===== config.mk =====
export PLATFORM = ihp-sg13g2
export DESIGN_NAME = pipe_adder
export DESIGN_NICKNAME = d
export VERILOG_FILES = /design/src/rtl/pipe_adder.sv
export SDC_FILE = /design/constraint.sdc
export NUM_CORES = 1
export LEC_CHECK = 0
export BUFFER_PORTS_ARGS = -buffer_cell sg13g2_buf_2
export CAP_MARGIN = 15
export CORE_ASPECT_RATIO = 0.9
export CORE_UTILIZATION = 25
export DETAILED_ROUTE_END_ITERATION = 7
export SLEW_MARGIN = 20
export SYNTH_ARGS = -nofsm -noshare
export SYNTH_HDL_FRONTEND = slang
export SYNTH_SLANG_ARGS = --single-unit

===== constraint.sdc =====
create_clock -name clk -period 0.94 [get_ports clk]
set_input_delay 0 -clock clk [delete_from_list [all_inputs] [get_ports clk]]
set_output_delay 0 -clock clk [all_outputs]
set_load 0.01 [all_outputs]

===== src/rtl/pipe_adder.sv =====
// pipe_adder: pipelined unsigned adder, WIDTH bits plus carry-in, with
// valid/ready handshakes on both sides.
//
// The carry chain is cut into SEG-bit segments. Stage k adds segment k of
// the operands using the carry registered by stage k-1 (stage 0 uses cin).
// Each stage registers:
//   - the partial sum accumulated so far;
//   - its carry-out;
//   - the operand segments still to be added.
// The last stage therefore holds the complete WIDTH+1 bit result.
// Latency is NSTG = WIDTH/SEG cycles, and one operand pair can be accepted
// per cycle.
//
// Flow control uses one enable for the whole pipeline. When the head holds
// a result that the consumer refuses, every stage holds and in_ready drops.
// Bubbles travel through the pipeline and are not collapsed.
//
// Optional build macro PIPE_ADDER_OVF_EN adds output ovf. It flags signed
// (two's-complement) overflow of a+b+cin at WIDTH bits, and it moves
// through the pipeline alongside sum.
//
// Ports:
//   clk        rising-edge clock
//   rst        synchronous active-high reset (clears valids and all registers)
//   in_valid   operand pair present
//   in_ready   block can accept this cycle (combinational, 1 during rst)
//   a, b       WIDTH-bit unsigned operands
//   cin        carry-in
//   out_valid  sum present
//   out_ready  consumer accepts this cycle
//   sum        a+b+cin, WIDTH+1 bits, MSB is carry-out
//   ovf        (PIPE_ADDER_OVF_EN only) signed overflow flag for sum
module pipe_adder #(
  parameter int WIDTH = 8,
  parameter int SEG   = 4
) (
  input  logic             clk,
  input  logic             rst,
  input  logic             in_valid,
  output logic             in_ready,
  input  logic [WIDTH-1:0] a,
  input  logic [WIDTH-1:0] b,
  input  logic             cin,
  output logic             out_valid,
  input  logic             out_ready,
  output logic [WIDTH:0]   sum
`ifdef PIPE_ADDER_OVF_EN
  ,
  output logic             ovf
`endif
);

  localparam int NSTG = WIDTH / SEG;

  if (SEG < 1 || SEG > WIDTH || (WIDTH % SEG) != 0) begin : g_bad_cfg
    $error("pipe_adder: SEG must be in 1..WIDTH and divide WIDTH");
  end

  function automatic logic [SEG:0] seg_add(input logic [SEG-1:0] x,
                                           input logic [SEG-1:0] y,
                                           input logic           c);
    return {1'b0, x} + {1'b0, y} + {{SEG{1'b0}}, c};
  endfunction

  logic stall;
  logic adv;

  assign stall    = out_valid && !out_ready;
  assign adv      = !stall;
  assign in_ready = rst || !stall;

  for (genvar k = 0; k < NSTG; k++) begin : g_stg
    // RW: width of the operand bits not yet added when entering stage k.
    // PW: width of the partial sum that stage k holds.
    localparam int RW = WIDTH - k * SEG;
    localparam int PW = (k + 1) * SEG;

    logic [RW-1:0] ra_in;
    logic [RW-1:0] rb_in;
    logic          c_in;
    logic          v_in;
    logic [SEG:0]  seg_sum;
    logic [PW-1:0] ps_new;
    logic [PW-1:0] ps_d;
    logic [PW-1:0] ps_q;
    logic          cy_d;
    logic          cy_q;
    logic          vld_d;
    logic          vld_q;

    if (k == 0) begin : g_head
      assign ra_in  = a;
      assign rb_in  = b;
      assign c_in   = cin;
      assign v_in   = in_valid;
      assign ps_new = seg_sum[SEG-1:0];
    end else begin : g_tail
      assign ra_in  = g_stg[k-1].g_rem.ra_q;
      assign rb_in  = g_stg[k-1].g_rem.rb_q;
      assign c_in   = g_stg[k-1].cy_q;
      assign v_in   = g_stg[k-1].vld_q;
      assign ps_new = {seg_sum[SEG-1:0], g_stg[k-1].ps_q};
    end

    assign seg_sum = seg_add(ra_in[SEG-1:0], rb_in[SEG-1:0], c_in);

    // Data loads only for a valid beat, so a bubble leaves the previous
    // result visible at the output.
    always_comb begin
      vld_d = vld_q;
      ps_d  = ps_q;
      cy_d  = cy_q;
      if (adv) begin
        vld_d = v_in;
        if (v_in) begin
          ps_d = ps_new;
          cy_d = seg_sum[SEG];
        end
      end
    end

    // ---- stage k register boundary ----
    always_ff @(posedge clk) begin
      if (rst) begin
        vld_q <= 1'b0;
        ps_q  <= '0;
        cy_q  <= 1'b0;
      end else begin
        vld_q <= vld_d;
        ps_q  <= ps_d;
        cy_q  <= cy_d;
      end
    end

    // Operand bits above this segment are delayed for the later stages.
    // The last stage has nothing left to carry.
    if (k < NSTG - 1) begin : g_rem
      logic [RW-SEG-1:0] ra_d;
      logic [RW-SEG-1:0] ra_q;
      logic [RW-SEG-1:0] rb_d;
      logic [RW-SEG-1:0] rb_q;

      always_comb begin
        ra_d = ra_q;
        rb_d = rb_q;
        if (adv && v_in) begin
          ra_d = ra_in[RW-1:SEG];
          rb_d = rb_in[RW-1:SEG];
        end
      end

      always_ff @(posedge clk) begin
        if (rst) begin
          ra_q <= '0;
          rb_q <= '0;
        end else begin
          ra_q <= ra_d;
          rb_q <= rb_d;
        end
      end
    end
  end

  assign out_valid = g_stg[NSTG-1].vld_q;
  assign sum       = {g_stg[NSTG-1].cy_q, g_stg[NSTG-1].ps_q};

`ifdef PIPE_ADDER_OVF_EN
  function automatic logic ovf_calc(input logic a_msb,
                                    input logic b_msb,
                                    input logic s_msb);
    return (a_msb == b_msb) && (s_msb != a_msb);
  endfunction

  logic ovf_new;
  logic ovf_d;
  logic ovf_q;

  // The last stage still sees the operand sign bits (top of its segment)
  // and produces result bit WIDTH-1. The flag is computed there, so it
  // lands in the same cycle as sum.
  assign ovf_new = ovf_calc(g_stg[NSTG-1].ra_in[SEG-1],
                            g_stg[NSTG-1].rb_in[SEG-1],
                            g_stg[NSTG-1].seg_sum[SEG-1]);

  always_comb begin
    ovf_d = ovf_q;
    if (adv && g_stg[NSTG-1].v_in) begin
      ovf_d = ovf_new;
    end
  end

  // ---- overflow flag register boundary (aligned with last stage) ----
  always_ff @(posedge clk) begin
    if (rst) begin
      ovf_q <= 1'b0;
    end else begin
      ovf_q <= ovf_d;
    end
  end

  assign ovf = ovf_q;
`endif

endmodule


Yosys cells after proc, flatten, opt, wreduce, memory -nomap -nowiden. Cells that the tools add are included.

Flip-flop bits (word level): 24. Bits in latches: 0. Memory bits (writable): 0. ROM bits: 0. Input bits: 21. Output and inout port bits: 11. Word-level logic and storage cells: 20. Memories kept: 0.

Add/subtract/negate cells: 4. Multipliers: 0. Divide/modulo/power cells: 0. Magnitude comparators: 0. Equality and inequality tests: 0. Shift operators: 0. Muxes and demuxes: 0. Bitwise logic cells: 1. Reductions and logical operators: 7.

Operators with widths (number): adder 4 x 4 -> 5 bit (2); adder 5 x 1 -> 5 bit (2); AND reduction 2 bit (2); logical AND 1 bit (2); zero test 1 bit (2); logical OR 1 bit (1); NOT 1 bit (1).

Depth between registers and ports, before layout. Gate-level depths: netlist of the first run.

Word-level depth: 4. Gate-level depth with buffers: 6. Mapped depth without buffers: 5.

Worst setup path before layout of the first run. Ideal clock, no wire load.

Path type: register to register. From: register g_stg[0].cy_q. To: register g_stg[1].ps_q[7]. Library setup time: 0.118 ns. Arrival time: 0.774 ns. Required time: 0.822 ns. Setup slack: 0.049 ns. Stages on the path, launching flop included: 6. Path buffers: 0. Clock period less this slack: 0.891 ns. Cells stage by stage: dfrbpq_1 -> a21oi_1 -> nor3_2 -> a221oi_1 -> or4_1 -> and4_1.

Word-level cells in the longest chain between the ends: 1.

RTL lines: start: declaration (line 87) `logic cy_q;`; start signal: assignment (line 131) `cy_q <= cy_d;`; adder 5 x 1 -> 5 bit (line 62) `return {1'b0, x} + {1'b0, y} + {{SEG{1'b0}}, c};`; end signal: assignment (line 130) `ps_q <= ps_d;`; end: declaration (line 85) `logic [PW-1:0] ps_q;`.

Every way passes these cells. A chain may end at the register's enable or synchronous reset.

Worst setup path after layout of the first run. Ends and elaborated chain as after synthesis.

==> reports/metrics.csv, run 1 <==
stage,metric,value,unit
power,power density cells,698.6,nW/um^2
place,Placed Area,2852,sq um
timing,Slew Limit Headroom,91.53,%
critical_path,worst path arrival time,0.98,ns
clock_tree,Root Driver,buf_4,
layout,final net count,252,
timing,Max Clock Skew,0.002713,ns
detailed_routing,1st-pass router iterations,4,
critical_path,CP endpoint kind,register,
place,Detail Placement HPWL,3.506,mm
place,"worst slack, placed",-0.004142,ns
timing,worst setup margin,0.02892,ns
detailed_routing,vias per cell,4.952,
place,number of port buffers,31,
timing,min Tclk post-route,0.9111,ns
layout,share of post-route cells with drive strength above 1,18.78,%
synthesis,Mapped Area,2348,sq um
detailed_routing,vias,1134,
layout,Final Util,34.91,%
layout,fin area,3088,sq um
critical_path,CP required,1.01,ns
clock_tree,Sink Count,24,
detailed_routing,DRC Markers,0,
global_routing,first-pass GRT wire length,6.933,mm
floorplan,die height,126.9,microns
hold_path,Hold Path Stages,3,
critical_path,CP Max Fanout,4,
place,global placement routability congestion,0.5117,
clock_tree,worst skew pair latency,0.19,ns
power,switching share of power,17.39,%
floorplan,Die W,137.2,microns
detailed_routing,Detailed Route WL,4.308,mm
synthesis,Cells after Synth,152,
floorplan,die footprint,17410,sq um
floorplan,row cnt,23,
power,Internal,0.001782,W
layout,Area growth syn-to-layout,31.53,%
global_routing,total congestion overflow,0,
synthesis,Seq cells post-synth,24,
clock_tree,CTS tree,done,
flow_run,max_cap viols,0,
timing,Worst-Margin Slew,0.2124,ns
timing,period utilization,96.92,%
timing,pins over their fanout limit,0,
timing,fmax,1098,MHz
floorplan,Core Area,8847,sq um
timing,fin. max-slew vios,0,
power,switching pwr,0.0003752,W
critical_path,CP startpoint kind,register,
floorplan,Initial Util,26.54,%
clock_tree,H-tree levels,2,
clock_tree,CTS Buf Count,5,
critical_path,Crit Path Class,register to register,
floorplan,Tap Cells,0,
global_routing,initial antenna violation count,0,
synthesis,yosys warns,1,
power,Max rail drop VDD,4367,uV
critical_path,Worst Reg-to-Reg Cells,5,
timing,RSZ-0062 raised after global routing,true,
layout,Filler cells,619,
timing,Fin. Hold Viols,0,
power,combinational power share,12.3,%
detailed_routing,Antenna Violating Nets Remaining,0,
timing,Setup-failing EPs final,0,
global_routing,largest net degree at the start of global routing,9,
global_routing,Overall Global Routing Usage,3.633,%
detailed_routing,Initial DRC Count,44,
global_routing,vias in the first global route,1161,
layout,# diodes,0,
power,Clk pwr share,19.1,%
floorplan,top-level I/O count,32,
synthesis,Syn Area/Cell,15.45,sq um
clock_tree,clock tree buffer depth,2,
synthesis,register area share after synthesis,50.08,%
synthesis,post-synth cell types,25,
outcome,outcome,"complete, no violations",
detailed_routing,Routed wire per std cell,18.81,microns
power,Flop pwr share,68.5,%
power,P_leak,364.7,nW
hold_path,HP Class,input pin to register,
clock_tree,clock slew at reported path FFs,0.04,ns
==> worst paths after layout <==
check                                     start                             to  slack [ns]
setup / recovery     g_stg[0].cy_q$_SDFFE_PP0P_  g_stg[1].ps_q[7]$_SDFFE_PP0P_        0.03
hold / removal                        out_ready         out_valid$_SDFFE_PP0N_        0.07
setup reg to reg     g_stg[0].cy_q$_SDFFE_PP0P_  g_stg[1].ps_q[7]$_SDFFE_PP0P_        0.03
hold reg to reg   g_stg[1].ps_q[6]$_SDFFE_PP0P_  g_stg[1].ps_q[6]$_SDFFE_PP0P_        0.30
==> cell families (layout without fill, tap and decap cells) <==
logic type / after synthesis / after routing / synth area share [%]
compound gates: 37 / 37 / 14.91
xor+xnor: 14 / 14 / 8.656
buf+inv: 12 / 66 / 3.478
flops: 24 / 24 / 50.08
other cells: 1 / 24 / 0.3091
simple gates: 64 / 64 / 22.57
==> per-stage QoR <==
stage	setup TNS (ns)	power, W	cells	hold WS [ns]
detailed placement	-0.004142	0.001738	214	0.1724
CTS	0	0.002178	228	0.06821
finish	0	0.002157	229	0.07203
global placement	0	0.001735	214	0.1686
floorplan	0	0.001643	175	0.1058
global route	-0.03846	0.002258	229	0.07721
==> critical path, cell delays in order, from the launching register on <==
cell      delay, ns
dfrbpq_2       0.20
nor2_1         0.11
nor3_2         0.06
a221oi_1       0.15
or4_1          0.13
and4_1         0.14
==> final cells by class <==
type	instances	area, sq um	area share [%]
multi-input cells	115	1089	35.25
tie cells	24	174.2	5.640
clock buffers	5	72.58	2.350
flip-flops and latches	24	1178	38.13
inverters	5	27.22	0.8813
repair buffers	56	547.9	17.74
==> per-layer routing <==
metal	global-route usage (%)	wire length [microns]	up-vias	share of wire (%)
Metal3	5.595	1850	9	43
Metal4	0	44	0	1.0
Metal1	-	-	656	-
Metal2	9.499	2413	469	56
Metal5	0	0	-	0
==> what timing repair did <==
action                                  CTS  global route
endpoints found under the setup margin    1             9
pin swaps                                 1             1
setup buffers                             0             1
endpoints found under the hold margin     8             0
gates resized for setup                   0             3
hold buffers                              9             0
==> power groups by stage <==
stage / sequential (W) / clock [W] / combinational (W)
detailed placement: 0.00149 / 0 / 0.000244
floorplan: 0.00149 / 0 / 0.000149
global placement: 0.00149 / 0 / 0.000242
global route: 0.00148 / 0.000474 / 0.000303
CTS: 0.00148 / 0.000434 / 0.000268
finish: 0.00148 / 0.000413 / 0.000266
==> cell usage after synthesis <==
cell / instances / area [sq um]
nand2b_2: 1 / 14.52
nor2b_1: 1 / 9.072
buf_2: 2 / 18.14
tiehi: 1 / 7.258
dfrbpq_1: 24 / 1176
nand2b_1: 2 / 18.14
a22oi_1: 2 / 21.70
nor3_2: 1 / 16.33
o21ai_1: 7 / 63.50
or2_1: 1 / 9.072
nand2_2: 1 / 10.89
a21oi_1: 26 / 235.9
nor2_1: 8 / 58.06
nand3_1: 1 / 9.072
xnor2_1: 13 / 188.7
nand4_1: 1 / 10.89
or4_1: 1 / 14.52
and2_1: 4 / 36.29
nand2_1: 39 / 283.0
buf_1: 5 / 36.29
inv_1: 5 / 27.22
or3_1: 2 / 25.40
a221oi_1: 2 / 29.03
and4_1: 1 / 14.52
xor2_1: 1 / 14.52
==> sequential cells by signal, summed over array words and instances (netlist names) <==
| signal | flops |
|---|---|
| g_stg.ps_q | 12 |
| g_stg.g_rem.rb_q | 4 |
| g_stg.cy_q | 2 |
| g_stg.g_rem.ra_q | 4 |
| out_valid | 1 |
| g_stg.vld_q | 1 |
==> cell usage in the layout, fill, tap and decap left out, types with 2 or more instances in the layout <==
cell           count
a21oi_1           25
dlygate4sd3_1      9
nor2_1             8
o21ai_1            7
or3_1              2
buf_4              5
a221oi_1           2
xnor2_1           13
nand2_1           39
buf_1             14
dfrbpq_1          23
inv_1              5
tiehi             24
buf_2             33
nand2b_1           2
and2_1             4
a22oi_1            2
No activity file was read; power rests on OpenSTA's default activity.
==> inputs of run 2 (changes only) <==
--- a/config.mk
+++ b/config.mk
@@ -8,7 +8,7 @@
 export BUFFER_PORTS_ARGS = -buffer_cell sg13g2_buf_2
 export CAP_MARGIN = 15
 export CORE_ASPECT_RATIO = 0.9
-export CORE_UTILIZATION = 25
+export CORE_UTILIZATION = 26
 export DETAILED_ROUTE_END_ITERATION = 7
 export SLEW_MARGIN = 20
 export SYNTH_ARGS = -nofsm -noshare
==> run 2 against run 1 <==
Effect of this change: wire length is 0.44% higher; critical path type unchanged; fmax is 1.5% higher; register-to-register slack hardly changed; clock-buffer cell count stayed put; setup slack gained 0.013 ns; power decreased by 0.16%; global-route usage grew 0.086 points; clock power is 2% lower; sequential power barely moved; design area shrank 0.12%; cell count is 0.44% lower; non-clock buffer count decreased by 1.
==> reports/metrics.csv, run 2 (synthesized netlist as in run 1, its figures left out) <==
stage,metric,value,unit
critical_path,CP endpoint kind,register,
place,global placement routability congestion,0.5063,
place,Detail Placement HPWL,3.587,mm
place,"worst slack, placed",-0.001147,ns
clock_tree,clock tree buffer depth,2,
global_routing,largest net degree at the start of global routing,9,
global_routing,vias in the first global route,1228,
layout,footprint of the multi-input gates,1092,sq um
floorplan,Tap Cells,0,
global_routing,Overall Global Routing Usage,3.719,%
floorplan,top-level I/O count,32,
timing,fmax,1114,MHz
detailed_routing,max layer used,Metal4,
detailed_routing,1st-pass router iterations,3,
layout,Biggest register,g_stg.ps_q,
layout,biggest regs,"g_stg.ps_q (12), g_stg.g_rem.ra_q (4), g_stg.g_rem.rb_q (4)",
layout,non-filler instance count after layout,228,
layout,"most common cell after layout, fill and taps aside",nand2_1,
floorplan,row cnt,23,
layout,# diodes,0,
timing,Worst-Margin Slew,0.2163,ns
timing,Setup TNS,0,ns
clock_tree,clock slew at reported path FFs,0.05,ns
detailed_routing,Metal3 wire length,1.879,mm
timing,Fin. Hold Viols,0,
detailed_routing,Metal4 WL,13,microns
clock_tree,worst skew pair latency,0.19,ns
detailed_routing,Antenna Violating Nets Remaining,0,
timing,Setup-failing EPs final,0,
detailed_routing,vias per cell,4.969,
timing,period utilization,95.49,%
timing,min Tclk post-route,0.8976,ns
critical_path,CP startpoint kind,register,
timing,Max Clock Skew,0.002900,ns
layout,share of post-route cells with drive strength above 1,19.30,%
timing,Slew Limit Headroom,91.37,%
timing,RSZ-0062 raised after global routing,true,
global_routing,first-pass GRT wire length,7.041,mm
layout,max reg flops,12,
layout,"commonest cells after routing, fill and taps aside","nand2_1, buf_2, a21oi_1, tiehi, dfrbpq_1",
floorplan,die height,125.2,microns
layout,FF/Latch Area,1179,sq um
detailed_routing,vias,1133,
clock_tree,Root Driver,buf_4,
place,placed insts,214,
floorplan,Core Area,8680,sq um
timing,worst setup margin,0.04238,ns
floorplan,Initial Util,27.05,%
power,Max rail drop VDD,9186,uV
hold_path,HP Class,input pin to register,
layout,Area growth syn-to-layout,31.38,%
floorplan,Die W,135.2,microns
timing,pins over their fanout limit,0,
layout,final net count,251,
outcome,outcome,"complete, no violations",
floorplan,die footprint,16920,sq um
power,power density cells,698.3,nW/um^2
detailed_routing,wl on Metal2,2.434,mm
clock_tree,Sink Count,24,
power,P_leak,355.6,nW
clock_tree,CTS tree,done,
critical_path,CP required,1.01,ns
global_routing,initial antenna violation count,0,
critical_path,worst path arrival time,0.97,ns
flow_run,max_cap viols,0,
layout,Filler cells,598,
detailed_routing,Detailed Route WL,4.327,mm
clock_tree,CTS Buf Count,5,
critical_path,Crit Path Class,register to register,
detailed_routing,Routed wire per std cell,18.98,microns
place,number of port buffers,31,
detailed_routing,Initial DRC Count,40,
timing,fin. max-slew vios,0,
detailed_routing,DRC Markers,0,
clock_tree,H-tree levels,2,
critical_path,CP Max Fanout,4,
global_routing,total congestion overflow,0,
run 2: through the flow:
stage / hold slack, ns / area (sq um) / utilization, % / power (W)
after CTS: 0.06976 / 3072 / 35.39 / 0.002175
final: 0.07104 / 3084 / 35.54 / 0.002154
after global placement: 0.1756 / 2852 / 32.86 / 0.001735
after detailed placement: 0.1758 / 2852 / 32.86 / 0.001740
after global routing: 0.08266 / 3084 / 35.54 / 0.002247
after floorplan: 0.1058 / 2515 / - / 0.001643
run 2: report_power, final:
group          total [W]  switching [W]  internal (W)
Sequential       0.00148      0.0000256       0.00145
Combinational   0.000268       0.000136      0.000132
Clock           0.000406       0.000210      0.000196
run 2: layer usage:
layer   vias to the layer above  track usage [%]
Metal2                      473            9.168
Metal1                      654                -
Metal5                        -                0
Metal4                        0                0
Metal3                        6            6.016
run 2: final timing paths:
check / from / to / cells after the start / slack, ns
worst max register to register: g_stg[0].g_rem.ra_q[1]$_SDFFE_PP0P_ / g_stg[1].ps_q[7]$_SDFFE_PP0P_ / 5 / 0.04
worst min register to register: g_stg[0].ps_q[2]$_SDFFE_PP0P_ / g_stg[1].ps_q[2]$_SDFFE_PP0P_ / 2 / 0.30
worst max-delay path: g_stg[0].g_rem.ra_q[1]$_SDFFE_PP0P_ / g_stg[1].ps_q[7]$_SDFFE_PP0P_ / 5 / 0.04
worst min-delay path: out_ready / out_valid$_SDFFE_PP0N_ / 3 / 0.07
run 2: worst max-delay path, cell delays in order (launching register included):
cell and delay, ns:
dfrbpq_1 0.21, nor2_1 0.09, nor3_2 0.06, a221oi_1 0.15, or4_1 0.14, and4_1 0.14
run 2: cell type report:
class | instances | share of cell area [%]
multi-input cells | 115 | 35.41
flip-flops and latches | 24 | 38.24
clock buffers | 5 | 2.353
tie cells | 24 | 5.647
inverters | 5 | 0.8824
repair buffers | 55 | 17.47
run 2: repair_timing:
| action | in CTS | in global routing |
|---|---|---|
| gates resized for setup | 0 | 4 |
| setup endpoints to repair | 1 | 16 |
| hold endpoints to repair | 11 | 0 |
| pin swaps | 1 | 2 |
| gates cloned | 0 | 0 |
| hold buffers | 9 | 0 |
| setup buffers | 0 | 0 |
==> inputs of run 3 (changes only) <==
--- a/config.mk
+++ b/config.mk
@@ -8,9 +8,9 @@
 export BUFFER_PORTS_ARGS = -buffer_cell sg13g2_buf_2
 export CAP_MARGIN = 15
 export CORE_ASPECT_RATIO = 0.9
-export CORE_UTILIZATION = 26
+export CORE_UTILIZATION = 49
 export DETAILED_ROUTE_END_ITERATION = 7
-export SLEW_MARGIN = 20
+export PLACE_DENSITY = 0.77
 export SYNTH_ARGS = -nofsm -noshare
 export SYNTH_HDL_FRONTEND = slang
 export SYNTH_SLANG_ARGS = --single-unit
==> run 3 against run 2 <==
Effect of this change: cell count decreased by 1.8%; clock power about the same; design area about the same; non-clock buffer count decreased by 4; wire length increased by 2.1%; register-to-register slack about the same; fmax decreased by 0.70%; critical path type unchanged; critical endpoint unchanged.
==> reports/metrics.csv, run 3 (synthesized netlist as in run 1, its figures left out) <==
stage,metric,value,unit
outcome,outcome,"complete, no violations",
floorplan,die footprint,10870,sq um
detailed_routing,Metal4 WL,181,microns
layout,final net count,247,
critical_path,CP startpoint kind,register,
global_routing,Metal2 Use GR,17.10,%
clock_tree,CTS Buf Count,5,
clock_tree,clock tree buffer depth,2,
critical_path,CP Max Fanout,4,
clock_tree,Root Driver,buf_4,
power,power density cells,701.3,nW/um^2
global_routing,Overall Global Routing Usage,6.026,%
timing,Setup-failing EPs final,0,
layout,"commonest cells after routing, fill and taps aside","nand2_1, buf_2, a21oi_1, tiehi, dfrbpq_1",
critical_path,CP peak stage delay,0.20,ns
detailed_routing,Metal3 wire length,1.634,mm
timing,Setup TNS,0,ns
floorplan,top-level I/O count,32,
detailed_routing,Antenna Violating Nets Remaining,0,
detailed_routing,wl on Metal2,2.602,mm
layout,"most common cell after layout, fill and taps aside",nand2_1,
timing,min Tclk post-route,0.9040,ns
global_routing,largest net degree at the start of global routing,9,
power,P_leak,114.8,nW
timing,Fin. Hold Viols,0,
layout,# diodes,0,
global_routing,initial antenna violation count,0,
floorplan,row cnt,17,
timing,worst setup margin,0.03603,ns
critical_path,cell family with most CP delay,simple AND/OR/NAND/NOR gates,
clock_tree,clock slew at reported path FFs,0.05,ns
place,global placement routability congestion,0.4968,
layout,Area growth syn-to-layout,31.30,%
critical_path,CP required,1.02,ns
layout,fin area,3083,sq um
floorplan,Initial Util,50.41,%
timing,Slew Limit Headroom,90.74,%
global_routing,first-pass GRT wire length,7.113,mm
timing,pins over their fanout limit,0,
critical_path,worst path arrival time,0.98,ns
timing,Max Clock Skew,0.004603,ns
power,Max rail drop VDD,5974,uV
clock_tree,Sink Count,24,
place,Detail Placement HPWL,3.405,mm
power,Design Power,0.002162,W
detailed_routing,Initial DRC Count,82,
timing,fin. max-slew vios,0,
layout,max reg flops,12,
global_routing,layer with the highest usage,Metal2,
timing,fmax,1106,MHz
place,number of port buffers,31,
place,Placed Area,2836,sq um
critical_path,Buf/Inv on CP,0,
floorplan,Die W,108.0,microns
layout,Biggest register,g_stg.ps_q,
clock_tree,CTS tree,done,
place,"worst slack, placed",0.01257,ns
timing,Worst-Margin Slew,0.2322,ns
global_routing,vias in the first global route,1207,
timing,period utilization,96.17,%
hold_path,HP Class,input pin to register,
detailed_routing,DRC Markers,0,
layout,Final Util,66.19,%
critical_path,CP endpoint kind,register,
clock_tree,worst skew pair latency,0.19,ns
global_routing,total congestion overflow,0,
detailed_routing,Routed wire per std cell,19.73,microns
detailed_routing,1st-pass router iterations,4,
critical_path,"Max stage delay cell, worst path",dfrbpq_1,
detailed_routing,Detailed Route WL,4.419,mm
flow_run,max_cap viols,0,
critical_path,CP Cell Sequence,nor2_1 > nor3_2 > a221oi_1 > or4_1 > and4_1,
layout,share of post-route cells with drive strength above 1,22.32,%
layout,biggest regs,"g_stg.ps_q (12), g_stg.g_rem.ra_q (4), g_stg.g_rem.rb_q (4)",
critical_path,Crit Path Class,register to register,
detailed_routing,vias,1169,
global_routing,Metal3 usage,8.169,%
floorplan,Core Area,4658,sq um
floorplan,Tap Cells,0,
clock_tree,H-tree levels,2,
global_routing,Metal4 Track Usage GR,0,%
floorplan,die height,100.7,microns
detailed_routing,vias per cell,5.219,
run 3: worst paths after layout:
check	slack, ns	start	cells past startpoint	end
setup / recovery	0.04	g_stg[0].g_rem.ra_q[1]$_SDFFE_PP0P_	5	g_stg[1].ps_q[7]$_SDFFE_PP0P_
hold / removal	0.04	in_valid	3	g_stg[0].vld_q$_SDFFE_PP0N_
setup reg to reg	0.04	g_stg[0].g_rem.ra_q[1]$_SDFFE_PP0P_	5	g_stg[1].ps_q[7]$_SDFFE_PP0P_
hold reg to reg	0.29	g_stg[1].ps_q[5]$_SDFFE_PP0P_	2	g_stg[1].ps_q[5]$_SDFFE_PP0P_
run 3: area by class of cell:
cell class | count | area [sq um]
Fill cell | 235 | 1575
Multi-Input combinational cell | 115 | 1098
Tie cell | 24 | 174.2
Inverter | 5 | 27.22
Timing Repair Buffer | 51 | 529.8
Sequential cell | 24 | 1181
Clock buffer | 5 | 72.58
run 3: tightest hold or removal path, delay by kind of cell:
family / cells / cell delay, ns
and+or+nand+nor: 1 / 0.06
AOI/OAI and AO/OA: 1 / 0.07
buffers and inverters: 1 / 0.06
run 3: metal layers:
metal   share of wire, %  vias up
Metal1                 -      644
Metal4               4.1        0
Metal5                 0        -
Metal3                37       27
Metal2                59      498
run 3: what timing repair did:
item,in CTS,in global routing
gates resized for setup,0,7
endpoints found under the setup margin,0,8
hold endpoints to repair,9,0
setup buffers,0,1
hold buffers,9,0
run 3: metrics by stage:
step | hold WS, ns | std cells
after CTS | 0.06168 | 223
after floorplan | 0.1058 | 175
final | 0.04028 | 224
after global placement | 0.1626 | 209
after detailed placement | 0.1682 | 209
after global routing | 0.03590 | 224
run 3: power breakdown:
part / internal, W / switching [W] / total, W
clock: 0.000196 / 0.000210 / 0.000406
combinational: 0.000134 / 0.000138 / 0.000273
sequential: 0.00146 / 0.0000281 / 0.00148
total: 0.00179 / 0.000376 / 0.00216
